===== config.mk =====
export PLATFORM = asap7
export DESIGN_NAME = sprite_blit_scaled
export DESIGN_NICKNAME = d
export VERILOG_FILES = /design/src/rtl/sprite_blit_scaled.sv
export SDC_FILE = /design/constraint.sdc
export NUM_CORES = 1
export LEC_CHECK = 0
export BUFFER_PORTS_ARGS = -buffer_cell BUFx2_ASAP7_75t_R
export CAP_MARGIN = 25
export CORE_MARGIN = 2.5
export CORE_UTILIZATION = 29
export CORNER = BC
export DETAILED_ROUTE_END_ITERATION = 16
export HOLD_SLACK_MARGIN = 10.0
export PLACE_DENSITY_LB_ADDON = 0.05
export SLEW_MARGIN = 20
export SYNTH_ARGS = -nofsm -noshare
export SYNTH_HDL_FRONTEND = slang
export SYNTH_SLANG_ARGS = --single-unit

===== constraint.sdc =====
# times in ps, capacitances in fF
create_clock -name i_clk -period 670 [get_ports i_clk]
set_clock_uncertainty 5 [all_clocks]
set_input_delay 201 -clock i_clk [delete_from_list [all_inputs] [get_ports i_clk]]
set_output_delay 201 -clock i_clk [all_outputs]
set_load 2 [all_outputs]

===== src/rtl/sprite_blit_scaled.sv =====
// Scaled, flippable sprite blitter. Walks the magnified sprite footprint in raster order,
// reads texels from a synchronous ROM, and writes opaque, on-screen pixels to a framebuffer.
module sprite_blit_scaled #(
    parameter int                   CORDW      = 10,
    parameter int                   SPR_WIDTH  = 16,
    parameter int                   SPR_HEIGHT = 16,
    parameter int                   SPR_DATAW  = 4,
    parameter int                   SCREEN_W   = 800,
    parameter int                   SCREEN_H   = 480,
    parameter int                   FB_ADDRW   = 19,
    parameter logic [SPR_DATAW-1:0] TRANSP     = {SPR_DATAW{1'b1}}
) (
    input  logic                                      i_clk,
    input  logic                                      i_rst_n,
    input  logic                                      i_start,
    input  logic [CORDW-1:0]                          i_sx,
    input  logic [CORDW-1:0]                          i_sy,
    input  logic [3:0]                                i_scale_x,
    input  logic [3:0]                                i_scale_y,
    input  logic                                      i_flip_x,
    input  logic                                      i_flip_y,
    output logic [$clog2(SPR_WIDTH*SPR_HEIGHT)-1:0]   o_sprite_r_addr,
    input  logic [SPR_DATAW-1:0]                      i_sprite_r_data,
    output logic                                      o_fb_we,
    output logic [FB_ADDRW-1:0]                       o_fb_addr,
    output logic [SPR_DATAW-1:0]                      o_fb_pix,
    output logic                                      o_busy,
    output logic                                      o_done
);

    localparam int SAW  = $clog2(SPR_WIDTH*SPR_HEIGHT);
    localparam int TXW  = $clog2(SPR_WIDTH);
    localparam int TYW  = $clog2(SPR_HEIGHT);
    localparam int WXW  = $clog2(SPR_WIDTH*16);
    localparam int WYW  = $clog2(SPR_HEIGHT*16);
    localparam int XW   = ((CORDW > WXW) ? CORDW : WXW) + 1;
    localparam int YW   = ((CORDW > WYW) ? CORDW : WYW) + 1;
    localparam int LINW = ((FB_ADDRW + 1) > 32) ? (FB_ADDRW + 1) : 32;

    typedef enum logic [1:0] {
        ST_IDLE  = 2'd0,
        ST_RUN   = 2'd1,
        ST_DRAIN = 2'd2
    } state_t;

    // Power-of-two sprite sizes make the mirrored index a plain bit inversion.
    function automatic logic [SAW-1:0] texel_addr(
        input logic [TXW-1:0] rx,
        input logic [TYW-1:0] ry,
        input logic           fx,
        input logic           fy
    );
        logic [TXW-1:0] tx;
        logic [TYW-1:0] ty;
        tx = fx ? ~rx : rx;
        ty = fy ? ~ry : ry;
        return {ty, tx};
    endfunction

    state_t               r_state;
    logic [CORDW-1:0]     r_sx, r_sy;
    logic [3:0]           r_scl_x, r_scl_y;
    logic                 r_flip_x, r_flip_y;
    logic [WXW-1:0]       r_wmax, r_wx;
    logic [WYW-1:0]       r_hmax, r_wy;
    logic [3:0]           r_cx, r_cy;
    logic [TXW-1:0]       r_rx;
    logic [TYW-1:0]       r_ry;
    logic                 r_drain;
    logic [SAW-1:0]       r_sra;
    logic                 r_p1_valid;
    logic [FB_ADDRW-1:0]  r_p1_addr;
    logic                 r_fb_we;
    logic [FB_ADDRW-1:0]  r_fb_addr;
    logic [SPR_DATAW-1:0] r_fb_pix;
    logic                 r_busy, r_done;

    state_t               w_state_nxt;
    logic                 w_load, w_issue, w_drain_nxt;
    logic [WXW-1:0]       w_wx_nxt;
    logic [WYW-1:0]       w_wy_nxt;
    logic [3:0]           w_cx_nxt, w_cy_nxt;
    logic [TXW-1:0]       w_rx_nxt;
    logic [TYW-1:0]       w_ry_nxt;
    logic                 w_fx_nxt, w_fy_nxt;
    logic [3:0]           w_scl_x_in, w_scl_y_in;
    logic [WXW-1:0]       w_wmax_in;
    logic [WYW-1:0]       w_hmax_in;
    logic [XW-1:0]        w_scr_x;
    logic [YW-1:0]        w_scr_y;
    logic                 w_on_screen;
    logic [LINW-1:0]      w_lin;

    // Operand conditioning: zero magnification behaves as one.
    always_comb begin
        w_scl_x_in = (i_scale_x == 4'd0) ? 4'd1 : i_scale_x;
        w_scl_y_in = (i_scale_y == 4'd0) ? 4'd1 : i_scale_y;
        w_wmax_in  = WXW'(SPR_WIDTH)  * WXW'(w_scl_x_in) - WXW'(1);
        w_hmax_in  = WYW'(SPR_HEIGHT) * WYW'(w_scl_y_in) - WYW'(1);
    end

    // Next-state and scan counter logic.
    always_comb begin
        w_state_nxt = r_state;
        w_load      = 1'b0;
        w_issue     = 1'b0;
        w_drain_nxt = r_drain;
        w_wx_nxt    = r_wx;
        w_wy_nxt    = r_wy;
        w_cx_nxt    = r_cx;
        w_cy_nxt    = r_cy;
        w_rx_nxt    = r_rx;
        w_ry_nxt    = r_ry;
        case (r_state)
            ST_IDLE: begin
                if (i_start) begin
                    w_state_nxt = ST_RUN;
                    w_load      = 1'b1;
                    w_wx_nxt    = '0;
                    w_wy_nxt    = '0;
                    w_cx_nxt    = 4'd0;
                    w_cy_nxt    = 4'd0;
                    w_rx_nxt    = '0;
                    w_ry_nxt    = '0;
                    w_drain_nxt = 1'b0;
                end else begin
                    w_state_nxt = ST_IDLE;
                end
            end
            ST_RUN: begin
                w_issue = 1'b1;
                if (r_wx == r_wmax) begin
                    w_wx_nxt = '0;
                    w_cx_nxt = 4'd0;
                    w_rx_nxt = '0;
                    if (r_wy == r_hmax) begin
                        w_state_nxt = ST_DRAIN;
                        w_wy_nxt    = '0;
                        w_cy_nxt    = 4'd0;
                        w_ry_nxt    = '0;
                        w_drain_nxt = 1'b0;
                    end else if (r_cy == (r_scl_y - 4'd1)) begin
                        w_wy_nxt = r_wy + WYW'(1);
                        w_cy_nxt = 4'd0;
                        w_ry_nxt = r_ry + TYW'(1);
                    end else begin
                        w_wy_nxt = r_wy + WYW'(1);
                        w_cy_nxt = r_cy + 4'd1;
                    end
                end else if (r_cx == (r_scl_x - 4'd1)) begin
                    w_wx_nxt = r_wx + WXW'(1);
                    w_cx_nxt = 4'd0;
                    w_rx_nxt = r_rx + TXW'(1);
                end else begin
                    w_wx_nxt = r_wx + WXW'(1);
                    w_cx_nxt = r_cx + 4'd1;
                end
            end
            ST_DRAIN: begin
                if (r_drain) begin
                    w_state_nxt = ST_IDLE;
                    w_drain_nxt = 1'b0;
                end else begin
                    w_drain_nxt = 1'b1;
                end
            end
            default: begin
                w_state_nxt = ST_IDLE;
                w_drain_nxt = 1'b0;
            end
        endcase
        w_fx_nxt = w_load ? i_flip_x : r_flip_x;
        w_fy_nxt = w_load ? i_flip_y : r_flip_y;
    end

    // Screen position, clip test and linear address of the pixel being issued.
    always_comb begin
        w_scr_x     = XW'(r_sx) + XW'(r_wx);
        w_scr_y     = YW'(r_sy) + YW'(r_wy);
        w_on_screen = (w_scr_x < XW'(SCREEN_W)) && (w_scr_y < YW'(SCREEN_H));
        w_lin       = LINW'(w_scr_x) + LINW'(w_scr_y) * LINW'(SCREEN_W);
    end

    // FSM, scan counters and operands latched at start.
    always_ff @(posedge i_clk or negedge i_rst_n) begin
        if (!i_rst_n) begin
            r_state  <= ST_IDLE;
            r_sx     <= '0;
            r_sy     <= '0;
            r_scl_x  <= 4'd0;
            r_scl_y  <= 4'd0;
            r_flip_x <= 1'b0;
            r_flip_y <= 1'b0;
            r_wmax   <= '0;
            r_hmax   <= '0;
            r_wx     <= '0;
            r_wy     <= '0;
            r_cx     <= 4'd0;
            r_cy     <= 4'd0;
            r_rx     <= '0;
            r_ry     <= '0;
            r_drain  <= 1'b0;
            r_sra    <= '0;
            r_busy   <= 1'b0;
            r_done   <= 1'b0;
        end else begin
            r_state  <= w_state_nxt;
            r_wx     <= w_wx_nxt;
            r_wy     <= w_wy_nxt;
            r_cx     <= w_cx_nxt;
            r_cy     <= w_cy_nxt;
            r_rx     <= w_rx_nxt;
            r_ry     <= w_ry_nxt;
            r_drain  <= w_drain_nxt;
            r_flip_x <= w_fx_nxt;
            r_flip_y <= w_fy_nxt;
            r_sra    <= texel_addr(w_rx_nxt, w_ry_nxt, w_fx_nxt, w_fy_nxt);
            r_busy   <= (w_state_nxt != ST_IDLE);
            r_done   <= (r_state == ST_DRAIN) && (w_state_nxt == ST_IDLE);
            if (w_load) begin
                r_sx    <= i_sx;
                r_sy    <= i_sy;
                r_scl_x <= w_scl_x_in;
                r_scl_y <= w_scl_y_in;
                r_wmax  <= w_wmax_in;
                r_hmax  <= w_hmax_in;
            end
        end
    end

    // Two-stage write pipeline: ROM latency, then the framebuffer output register.
    always_ff @(posedge i_clk or negedge i_rst_n) begin
        if (!i_rst_n) begin
            r_p1_valid <= 1'b0;
            r_p1_addr  <= '0;
            r_fb_we    <= 1'b0;
            r_fb_addr  <= '0;
            r_fb_pix   <= '0;
        end else begin
            r_p1_valid <= w_issue && w_on_screen;
            r_p1_addr  <= FB_ADDRW'(w_lin);
            if (r_p1_valid && (i_sprite_r_data != TRANSP)) begin
                r_fb_we   <= 1'b1;
                r_fb_addr <= r_p1_addr;
                r_fb_pix  <= i_sprite_r_data;
            end else begin
                r_fb_we   <= 1'b0;
            end
        end
    end

    assign o_sprite_r_addr = r_sra;
    assign o_fb_we         = r_fb_we;
    assign o_fb_addr       = r_fb_addr;
    assign o_fb_pix        = r_fb_pix;
    assign o_busy          = r_busy;
    assign o_done          = r_done;

endmodule

# Yosys cells after proc, flatten, opt, wreduce, memory -nomap -nowiden
# Cells that the tools add are included.
[word_totals]
register_bits = 135
out_inout_bits = 34
word_cells = 108
[classes]
add_sub_neg = 13
n_mul = 1
n_lt_le_gt_ge = 2
eq_ne = 10
mux = 43
n_bitwise = 2
reduce_logical = 13
[ops]
columns = ["operator", "count"]
rows = [
  ["two-way mux 4 bit", 17],
  ["two-way mux 8 bit", 4],
  ["one-hot mux 4 bit (2 select lines)", 4],
  ["one-hot mux 8 bit (2 select lines)", 2],
  ["adder 10 x 8 -> 11 bit", 2],
  ["adder 11 x 19 -> 19 bit", 1],
  ["adder 4 x 1 -> 4 bit, second input constant", 4],
  ["adder 8 x 1 -> 8 bit, second input constant", 2],
  ["equality test 8 bit", 2],
  ["subtractor 8 x 1 -> 8 bit, second input constant", 2],
  ["multiplier 11 x 5 -> 14 bit, second input constant", 1],
  ["less-than comparator 11 x 10 -> 1 bit, second input constant", 1],
  ["less-than comparator 11 x 9 -> 1 bit, second input constant", 1],
  ["two-way mux 1 bit", 11],
  ["equality test 4 bit", 2],
  ["zero test 4 bit", 2],
  ["NOT 4 bit", 2],
  ["subtractor 4 x 1 -> 4 bit, second input constant", 2],
  ["two-way mux 2 bit", 3],
  ["inequality test 2 bit, second input constant", 3],
  ["one-hot mux 2 bit (3 select lines)", 1],
  ["AND reduction 3 bit", 2],
  ["logical AND 1 bit", 4],
  ["zero test 2 bit", 2],
  ["other kinds (6)", 7],
]

# Depth between registers and ports, before layout
# Gate-level depths: netlist of the first run.
[logic_depth]
ltp_word = 8
depth_mapped = 19
mapped_depth_nobuf = 18

# Worst setup path before layout of the first run
# OpenSTA, ideal clock, no wires.
[synth_path]
path_kind = "reg2reg"
from = "reg r_wy[0]"
to = "reg r_p1_addr[18]"
arrival_time_ps = 503.3
t_required_ps = 649.8
slack_ps = 146.5
stages_incl_launch_ff = 17
path_buffers = 1
period_less_slack_ps = 523.5
cell_sequence = "DFFASRHQNx1 -> BUFx6f -> NOR2x1 -> FAx1 -> INVx1 -> AND2x2 -> XNOR2x2 -> XNOR2x2 -> FAx1 -> AND4x1 -> OA31x2 -> OR2x2 -> NAND3x2 -> OR3x1 -> AOI211x1 -> AND3x1 -> XNOR2x1"
[synth_via]
elab_chain_cells = 3
[synth_lines]
columns = ["item", "line_no", "source"]
rows = [
  ["from (decl)", "65", "logic [WYW-1:0] r_hmax, r_wy;"],
  ["from (signal assigned)", "209", "r_wy <= w_wy_nxt;"],
  ["adder 10 x 8 -> 11 bit", "179", "w_scr_y = YW'(r_sy) + YW'(r_wy);"],
  ["multiplier 11 x 5 -> 14 bit", "181", "w_lin = LINW'(w_scr_x) + LINW'(w_scr_y) * LINW'(SCREEN_W);"],
  ["adder 11 x 19 -> 19 bit", "181", ""],
  ["via w_lin[18]", "92", "logic [LINW-1:0] w_lin;"],
  ["to (signal assigned)", "241", "r_p1_addr <= FB_ADDRW'(w_lin);"],
  ["to (decl)", "72", "logic [FB_ADDRW-1:0] r_p1_addr;"],
]
# The timed path passes the listed nets, and every way through them passes these cells.
# A chain may end at the register's enable or synchronous reset.

# Final worst setup path of the first run
# Same ends and word-level chain as after synthesis.

==> flow_summary.json, run 1 <==
{
  "setup-tns-final_ps": 0,
  "place.detailed.hpwl_um": 1890,
  "leakage_uw": 0.0771,
  "yosys_warnings": 1,
  "min_from": "r_rx[1]$_DFF_PN0_",
  "drt_iter0_drc": 110,
  "syn_inst": 874,
  "final_cells": 1218,
  "cts-resized-gates": 0,
  "grt_pass1_vias": 7279,
  "antenna_cells": 0,
  "ant_nets": 0,
  "crit_type": "register to register",
  "overflow": 0,
  "viasPerCell": 6.43,
  "grt_pass1_wl_um": 3920,
  "tightestPinTransition_ps": 160,
  "hold_slack_ps": 36.1,
  "dr.pass1.iters": 2,
  "placed_area_um2": 137,
  "fin_nets": 1096,
  "die-area_um2": 662,
  "crit_path_start_kind": "register",
  "dieHeight_um": 25.7,
  "maxCapViolations": 0,
  "rsz0062_at_grt": "false",
  "synth_area_per_cell_um2": 0.143,
  "core_area_um2": 424,
  "avgRoutedWirePerCell_um": 2.03,
  "rr_worst_depth": 15,
  "cts_tree": "built",
  "syn-cell-area_um2": 125,
  "arrival_ps": 622,
  "clkPwrFrac_pct": 19.8,
  "cp_top_family": "simple AND/OR/NAND/NOR gates",
  "cp.required_ps": 713,
  "ys_ff_latch": 128,
  "endpoint_kind": "register",
  "sw_frac_of_total_pct": 36.3,
  "min_to": "r_rx[1]$_DFF_PN0_",
  "gp_congestion": 0.519,
  "clk_latency_ps": 66,
  "drc": 0,
  "ys_seq_area_share_pct": 38.9,
  "power_frac_comb_pct": 52.4,
  "r2r-start": "r_wy[0]$_DFFE_PN0P_",
  "dp_cells": 1186,
  "cts_max_path_buffers": 2,
  "cts_setup_buffers": 0,
  "reg2reg_setup_slack_ps": 90,
  "cp_slowest_cell": "FAx1",
  "hold_violations": 0,
  "crit_fanout": 11,
  "syn_to_final_growth_pct": 14.3,
  "min_path_cells": 1,
  "ir_drop_mv": 3.02,
  "maxSlewViolCount": 0,
  "switching_power_uw": 625,
  "synth_cell_types": 52,
  "cts-root-buf": "BUFx4",
  "design_area_um2": 142,
  "cp.depth": 15,
  "io_buffers": 70,
  "path_cells": "NOR2x1 > FAx1 > INVx1 > AND2x2 > XNOR2x2 > XNOR2x2 > FAx1 > AND4x1 > OA31x2 > OR2x2 > NAND3x2 > OR3x1 > AOI211x1 > AND3x1 > XNOR2x1",
  "vias": 7828,
  "dieWidth_um": 25.7,
  "slowest_delay_ps": 81,
  "grt_max_degree": 51,
  "slew_headroom_pct": 49.9,
  "layout-drive-gt1-share_pct": 33.2,
  "hold_class": "register to register",
  "post-route-period-util_pct": 86.5,
  "track_usage_pct": 4.60,
  "intPower_uw": 1100,
  "period_minus_slack_ps": 580,
  "pwr_density_cell_mw_per_mm2": 12100,
  "num_io_pins": 71,
  "numCtsBuffers": 17,
  "initial_utilization_pct": 29.4,
  "p_seq_share_pct": 27.8,
  "drt-total-wl_um": 2470,
  "setup_viol": 0,
  "cts_htree_levels": 4,
  "cts.sinks": 128,
  "ctsHoldBuffers": 0,
  "clk_pin_slew_ps": 14,
  "max_freq_ghz": 1.73,
  "num_rows": 76,
  "crit_buf_inv": 1,
  "status": "complete, no violations",
  "r2r_end": "r_p1_addr[18]$_DFF_PN0_"
}
-- cell usage in the layout, fill, tap and decap left out, drive strengths merged, types with 6 or more instances in the layout --
master and n:
TIEHI 128, AND3 40, INV 106, AND2 45
NAND3 6, AND4 9, OR2 25, AOI21 11
XNOR2 46, OR3 34, OA31 10, DFFASRHQN 128
NAND2 57, OAI21 30, XOR2 43, AO21 87
FA 6, BUF 97, OAI22 6, NOR2 39
MAJ 10, OA21 48, OR4 6
-- power groups by stage --
stage | Combinational (uW) | Clock, uW | Sequential (uW)
after CTS | 916 | 349 | 481
after global placement | 914 | 0 | 487
final | 902 | 341 | 480
after global routing | 953 | 361 | 487
after floorplan | 846 | 0 | 453
after detailed placement | 914 | 0 | 486
-- cell families after synthesis --
family / count (synthesis) / synth area share (%)
other: 1 / 0.0351
adder cells (fa/ha/maj): 16 / 2.03
flip-flops: 128 / 38.9
buffers and inverters: 139 / 6.23
AND/OR/NAND/NOR: 269 / 20.0
AO/OA/AOI/OAI: 232 / 21.3
XOR/XNOR: 89 / 11.5
-- Yosys cell counts, drive strengths merged --
cell | number | share of area [%]
AOI21 | 11 | 1.0
MAJ | 10 | 1.1
OA33 | 1 | 0.12
NAND3 | 6 | 0.88
OA21 | 48 | 3.9
OR4 | 6 | 0.49
XNOR2 | 46 | 6.0
OAI21 | 30 | 2.8
XOR2 | 43 | 5.5
OA211 | 5 | 0.47
AND5 | 2 | 0.19
AND4 | 9 | 0.74
INV | 98 | 3.5
AO33 | 1 | 0.12
NOR2 | 39 | 2.8
OR2 | 25 | 1.8
OA31 | 10 | 1.8
DFFASRHQN | 128 | 39
AO32 | 5 | 0.47
AND3 | 40 | 2.8
TIEHI | 1 | 0.035
OAI22 | 6 | 0.70
OA222 | 2 | 0.28
AO22 | 2 | 0.22
NAND2 | 57 | 4.0
OA221 | 1 | 0.19
NOR3 | 5 | 0.64
AND2 | 45 | 3.2
AO21 | 87 | 6.1
BUF | 41 | 2.8
AOI211 | 5 | 0.70
OA22 | 5 | 0.58
AOI22 | 4 | 0.47
OR5 | 1 | 0.094
OR3 | 34 | 2.4
AOI221 | 1 | 0.16
AO211 | 1 | 0.19
AO31 | 2 | 0.37
AO221 | 5 | 0.58
FA | 6 | 0.98
-- final cells by class --
class                      instances  area [um^2]
fill                            2086          282
multi-input combinational        606         68.4
sequential                       128         48.5
tie                              128         5.60
timing repair buffer              74         5.47
clock buffer                      23         4.77
tap                              152         4.43
inverter                          98         4.33
clock inverter                     9        0.991
-- stage by stage --
stage	util, %	total power, uW	worst slack (ps)
floorplan	-	1300	147
global placement	32.2	1400	101
detailed placement	32.2	1400	93.3
CTS	33.6	1750	90.0
global route	33.6	1800	65.2
finish	33.6	1720	90.4
-- state kept, by name, summed over array words and instances (netlist names), 5 cells and up --
name,cells
o_fb_addr,19
r_p1_addr,19
r_sx,10
r_sy,10
o_sprite_r_addr,8
r_wx,8
r_wy,8
r_wmax,5
-- metal layers --
layer  GRT usage, %  vias to the layer above  wire (um)
M1                -                     3145          -
M2             10.3                     4434       1070
M3             8.88                      187       1190
M4             1.99                       62        141
M5             1.30                        0         67
M6                0                        0          0
M7                0                        -          0
-- worst max-delay path by stage --
stage                              end  slack, ps           startpoint
6_report       r_p1_addr[18]$_DFF_PN0_         90  r_wy[0]$_DFFE_PN0P_
3_5_place_dp   r_p1_addr[18]$_DFF_PN0_         93  r_wy[0]$_DFFE_PN0P_
4_1_cts        r_p1_addr[18]$_DFF_PN0_         90  r_wy[0]$_DFFE_PN0P_
2_1_floorplan  r_p1_addr[18]$_DFF_PN0_        147  r_wy[0]$_DFFE_PN0P_
3_3_place_gp   r_p1_addr[18]$_DFF_PN0_        101  r_wy[0]$_DFFE_PN0P_
5_1_grt        r_p1_addr[18]$_DFF_PN0_         65  r_wy[0]$_DFFE_PN0P_
Power figures use the tool's default switching activity.
==> run 2: changes to the inputs <==
Settings changed: MAX_ROUTING_LAYER set to M5.
==> run 2 against run 1 <==
Effect of this change: worst setup slack gained 5.0 ps; critical path depth is the same; cell count is essentially flat; core utilization shrank 0.15 points; via count grew 0.32%; total power shrank 1.4%; sequential power is essentially flat; largest power group unchanged.
==> flow_summary.json, run 2 (synthesized netlist as in run 1, its figures left out) <==
{
  "grt_max_degree": 51,
  "intPower_uw": 1080,
  "post-route-period-util_pct": 85.8,
  "num_io_pins": 71,
  "slew_headroom_pct": 48.9,
  "cts_max_path_buffers": 2,
  "core_area_um2": 424,
  "cts_htree_levels": 4,
  "cts_setup_buffers": 0,
  "setup-tns-final_ps": 0,
  "layout-drive-gt1-share_pct": 33.1,
  "cts.sinks": 128,
  "r2r_end": "r_p1_addr[18]$_DFF_PN0_",
  "endpoint_kind": "register",
  "io_buffers": 70,
  "clkPwrFrac_pct": 18.6,
  "max_freq_ghz": 1.74,
  "clk_latency_ps": 65,
  "reg2reg_setup_slack_ps": 95,
  "power_frac_comb_pct": 53.1,
  "dieHeight_um": 25.7,
  "status": "complete, no violations",
  "place.detailed.hpwl_um": 1900,
  "drt-total-wl_um": 2490,
  "track_usage_pct": 6.00,
  "initial_utilization_pct": 29.4,
  "leakage_uw": 0.0766,
  "crit_type": "register to register",
  "antenna_cells": 0,
  "cts_tree": "built",
  "overflow": 0,
  "period_minus_slack_ps": 575,
  "cp-endpoint": "r_p1_addr[18]$_DFF_PN0_",
  "numCtsBuffers": 17,
  "num_rows": 76,
  "cts-root-buf": "BUFx4",
  "ir_drop_mv": 3.49,
  "crit_path_start_kind": "register",
  "grt_pass1_wl_um": 3940,
  "ctsHoldBuffers": 0,
  "maxCapViolations": 0,
  "pwr_density_cell_mw_per_mm2": 12000,
  "gp_congestion": 0.552,
  "tightestPinTransition_ps": 163,
  "p_seq_share_pct": 28.2,
  "r2r-start": "r_wy[0]$_DFFE_PN0P_",
  "avgRoutedWirePerCell_um": 2.04,
  "layout_common_cells": "DFFASRHQNx1, TIEHIx1, INVx1",
  "clk_pin_slew_ps": 13,
  "arrival_ps": 618,
  "ant_nets": 0,
  "viasPerCell": 6.45,
  "startpoint": "r_wy[0]$_DFFE_PN0P_",
  "cp.required_ps": 713,
  "cts-resized-gates": 0,
  "hold_slack_ps": 36.2,
  "crit_fanout": 11,
  "dieWidth_um": 25.7,
  "drc": 0,
  "grt_pass1_vias": 7412,
  "rsz0062_at_grt": "false",
  "die-area_um2": 662,
  "switching_power_uw": 618,
  "setup_viol": 0,
  "drt_iter0_drc": 143,
  "fin_nets": 1096,
  "sw_frac_of_total_pct": 36.4,
  "dr.pass1.iters": 4,
  "nFillCells": 2074,
  "syn_to_final_growth_pct": 13.7,
  "hold_violations": 0,
  "vias": 7853,
  "hold_class": "register to register",
  "rr_worst_depth": 15,
  "maxSlewViolCount": 0
}
## run 2: cell types whose count changed in the layout (fill, tap and decap cells not counted)
cell,previous run,this run
BUFx2,69,71
CKINVDCx5p33,1,0
BUFx8,0,3
BUFx12,6,2
INVx5,1,2
INVx4,5,3
## run 2: layer usage
layer | global-route usage, % | up-vias | routed length, um | share of wire, %
M1 | - | 3143 | - | -
M2 | 10.3 | 4487 | 1080 | 43
M3 | 8.97 | 157 | 1200 | 48
M4 | 1.96 | 66 | 132 | 5.3
M5 | 1.33 | 0 | 77 | 3.1
M6 | - | 0 | 0 | 0
M7 | - | - | 0 | 0
## run 2: cell type report
type | instances | area, um^2 | area share [%]
well taps | 152 | 4.43 | 3.13
clock inverters | 7 | 0.598 | 0.422
multi-input cells | 606 | 68.4 | 48.2
tie cells | 128 | 5.60 | 3.95
repair buffers | 74 | 5.47 | 3.86
clock buffers | 24 | 4.51 | 3.18
flip-flops and latches | 128 | 48.5 | 34.2
inverters | 98 | 4.33 | 3.05
## run 2: worst min-delay path by stage
stage / start / to / slack [ps] / depth (start not counted)
global placement: r_rx[1]$_DFF_PN0_ / r_rx[1]$_DFF_PN0_ / 36 / 1
finish: r_rx[1]$_DFF_PN0_ / r_rx[1]$_DFF_PN0_ / 36 / 1
global route: r_p1_addr[7]$_DFF_PN0_ / o_fb_addr[7]$_DFFE_PN0P_ / 37 / 2
floorplan: r_rx[1]$_DFF_PN0_ / r_rx[1]$_DFF_PN0_ / 35 / 1
CTS: r_p1_addr[7]$_DFF_PN0_ / o_fb_addr[7]$_DFFE_PN0P_ / 35 / 2
detailed placement: r_rx[1]$_DFF_PN0_ / r_rx[1]$_DFF_PN0_ / 36 / 1
## run 2: metrics by stage
stage                     total power (uW)  cells  util (%)  setup WS (ps)  cell area [um^2]
after global placement                1400   1186      32.2            101               137
final                                 1700   1217      33.4           95.3               142
after CTS                             1720   1217      33.4           88.3               142
after global routing                  1770   1217      33.4           66.1               142
after detailed placement              1400   1186      32.2           91.5               137
after floorplan                       1300   1001         -            147               130
## run 2: power by group through the flow
stage,Combinational (uW),Sequential (uW),Clock [uW]
2_1_floorplan,846,453,0
3_3_place_gp,914,487,0
3_5_place_dp,915,487,0
4_1_cts,916,481,324
5_1_grt,951,487,335
6_report,902,479,316
## run 2: critical path: stages (launching register included)
cell and delay (ps):
DFFASRHQNx1 69, NOR2x1 19, FAx1 80, INVx1 44, AND2x2 24, XNOR2x2 24
XNOR2x2 27, FAx1 77, AND4x1 35, OA31x2 20, OR2x2 20, NAND3x2 11
OR3x1 30, AOI211x1 23, AND3x1 30, XNOR2x1 17
==> run 3: changes to the inputs <==
Settings changed: ABC_AREA set to 1.
==> run 3 against run 2 <==
Effect of this change: register-to-register slack gained 46 ps; combinational power shrank 97%; flip-flop and latch count is the same; count of clock-buffer cells in the layout shrank 2; cell area grew 5.7%; non-clock buffer count grew 1; fmax grew 8.8%; clock power is essentially flat; cell count grew 10%; hold slack gained 1.6 ps; die area grew 3.9%.
==> flow_summary.json, run 3 <==
{
  "status": "complete, no violations",
  "place.detailed.hpwl_um": 2120,
  "ctsHoldBuffers": 0,
  "synth_most_common_cell": "INVx1",
  "endpoint_kind": "register",
  "cts.sinks": 128,
  "min_from": "r_hmax[6]$_DFFE_PN0P_",
  "post-place-ws_ps": 141,
  "cts_htree_levels": 4,
  "arrival_ps": 582,
  "drt-total-wl_um": 2680,
  "syn_inst": 978,
  "yosys_warnings": 1,
  "syn_to_final_growth_pct": 14.7,
  "grt_pass1_wl_um": 4260,
  "tightestPinTransition_ps": 126,
  "crit_type": "register to register",
  "drc": 0,
  "setup_viol": 0,
  "maxCapViolations": 0,
  "rsz0062_at_grt": "false",
  "clk_pin_slew_ps": 12,
  "setup-tns-final_ps": 0,
  "dr.pass1.iters": 4,
  "r2r_end": "r_p1_addr[18]$_DFF_PN0_",
  "cts_tree": "built",
  "syn-cell-area_um2": 131,
  "nFillCells": 2233,
  "synth_top_area_share_pct": 37.1,
  "grt_pass1_vias": 7789,
  "overflow": 0,
  "synth_cell_types": 42,
  "rr_worst_depth": 22,
  "ys_seq_area_share_pct": 37.1,
  "hold_violations": 0,
  "antenna_cells": 0,
  "ff_latch_area_um2": 48.5,
  "layout_common_cells": "INVx1, DFFASRHQNx1, TIEHIx1",
  "ys_ff_latch": 128,
  "crit_fanout": 10,
  "core_area_um2": 440,
  "gp_congestion": 0.549,
  "initial_utilization_pct": 29.7,
  "synth_common_cells": "INVx1, DFFASRHQNx1, NOR2x1",
  "reg2reg_setup_slack_ps": 142,
  "numCtsBuffers": 17,
  "cts-root-buf": "BUFx4",
  "dieWidth_um": 26.2,
  "slew_headroom_pct": 60.7,
  "period_minus_slack_ps": 528,
  "synthFlopType": "DFFASRHQNx1",
  "wl_m2_um": 1230,
  "crit_path_start_kind": "register",
  "hold_class": "register to register",
  "setup_slack_ps": 142,
  "leakage_uw": 0.0905,
  "num_io_pins": 71,
  "viasPerCell": 6.16,
  "post-route-period-util_pct": 78.9,
  "ant_nets": 0,
  "grt_max_degree": 62,
  "hold_slack_ps": 37.8,
  "dr_wl_m3_um": 1240,
  "layout-drive-gt1-share_pct": 24.4,
  "min_to": "r_hmax[6]$_DFFE_PN0P_",
  "synth_area_per_cell_um2": 0.134,
  "die-area_um2": 688,
  "dieHeight_um": 26.2,
  "min_path_cells": 1,
  "io_buffers": 70,
  "yosysTopAreaCell": "DFFASRHQNx1",
  "synth-async-reset-ratio_pct": 100,
  "r2r-start": "r_wy[1]$_DFFE_PN0P_",
  "final_common_cell": "INVx1",
  "cp.required_ps": 724,
  "vias": 8265,
  "ir_drop_mv": 2.26,
  "fin_nets": 1217,
  "cts_setup_buffers": 0,
  "pwr_density_cell_mw_per_mm2": 3730,
  "multi_input_area_um2": 72.6,
  "avgRoutedWirePerCell_um": 2.00,
  "num_rows": 77,
  "yosys-top-cells-area": "DFFASRHQNx1, NOR2x1, XOR2x2",
  "track_usage_pct": 6.36,
  "wl_m4_um": 136,
  "cts-resized-gates": 0,
  "maxSlewViolCount": 0,
  "highest_layer": "M5",
  "drt_iter0_drc": 186,
  "max_freq_ghz": 1.89,
  "cts_max_path_buffers": 2,
  "clk_latency_ps": 66
}
[run 3: cell types whose count changed after synthesis, moves of 20 or more]
cell	previous run	this run
OR3x1	33	1
XOR2x2	43	65
NAND2x1	57	84
NOR2x1	38	120
AOI21x1	11	52
XNOR2x2	40	18
OR2x2	25	5
OA21x2	48	20
INVx1	97	158
[run 3: final cells by class]
cell class / count / share of cell area, %
clock inverter: 10 / 0.875
tie: 128 / 3.74
sequential: 128 / 32.4
tap: 154 / 3.00
timing repair buffer: 75 / 3.86
multi-input combinational: 657 / 48.4
inverter: 167 / 4.98
clock buffer: 22 / 2.77
[run 3: routing by layer]
layer | vias to the layer above | GRT usage (%)
M7 | - | -
M2 | 4688 | 11.5
M5 | 0 | 1.60
M1 | 3352 | -
M6 | 0 | -
M3 | 162 | 8.91
M4 | 63 | 1.99
[run 3: worst max-delay path by stage]
stage | from | cells past startpoint | slack, ps | endpoint
6_report | r_wy[1]$_DFFE_PN0P_ | 22 | 142 | r_p1_addr[18]$_DFF_PN0_
3_5_place_dp | r_wy[1]$_DFFE_PN0P_ | 22 | 141 | r_p1_addr[18]$_DFF_PN0_
4_1_cts | r_wy[1]$_DFFE_PN0P_ | 22 | 138 | r_p1_addr[18]$_DFF_PN0_
5_1_grt | r_wy[1]$_DFFE_PN0P_ | 23 | 114 | r_p1_addr[18]$_DFF_PN0_
2_1_floorplan | r_sy[0]$_DFFE_PN0P_ | 21 | 202 | r_p1_addr[18]$_DFF_PN0_
3_3_place_gp | r_wy[1]$_DFFE_PN0P_ | 22 | 148 | r_p1_addr[18]$_DFF_PN0_
[run 3: where the power goes]
group	internal, uW	switching, uW	leakage (uW)
registers	216	0.450	0.0152
logic	8.31	18.8	0.0707
clock network	182	134	0.00458
[run 3: worst max-delay path, cell delays in order (launching register included)]
cell and delay, ps:
DFFASRHQNx1 73, INVx1 21, FAx1 67, INVx1 32
XOR2x2 36, INVx1 16, NAND2x1 16, AOI21x1 13
INVx1 11, FAx1 48, INVx1 16, OAI21x1 11
NAND2x1 16, OA21x2 20, OAI21x1 10, NAND2x1 17
NOR2x2 13, NAND2x1 17, NOR2x2 11, NAND2x2 11
NOR2x2 13, NAND3x2 17, NAND2x2 6
[run 3: stage by stage]
step | std cells | util [%] | power (uW) | cell area [um^2]
2_1_floorplan | 1105 | - | 234 | 136
3_3_place_gp | 1308 | 32.7 | 249 | 144
3_5_place_dp | 1308 | 32.7 | 249 | 144
4_1_cts | 1340 | 34.0 | 570 | 150
5_1_grt | 1341 | 34.1 | 583 | 150
6_report | 1341 | 34.1 | 560 | 150
[run 3: kinds of logic after synthesis]
kind of cell,share of synthesized area [%]
and+or+nand+nor,24.6
AOI/OAI and AO/OA,19.0
buffers and inverters,7.34
DFF,37.1
xor gates and xnor gates,10.5
adders and majority gates,1.44
other,0.0335
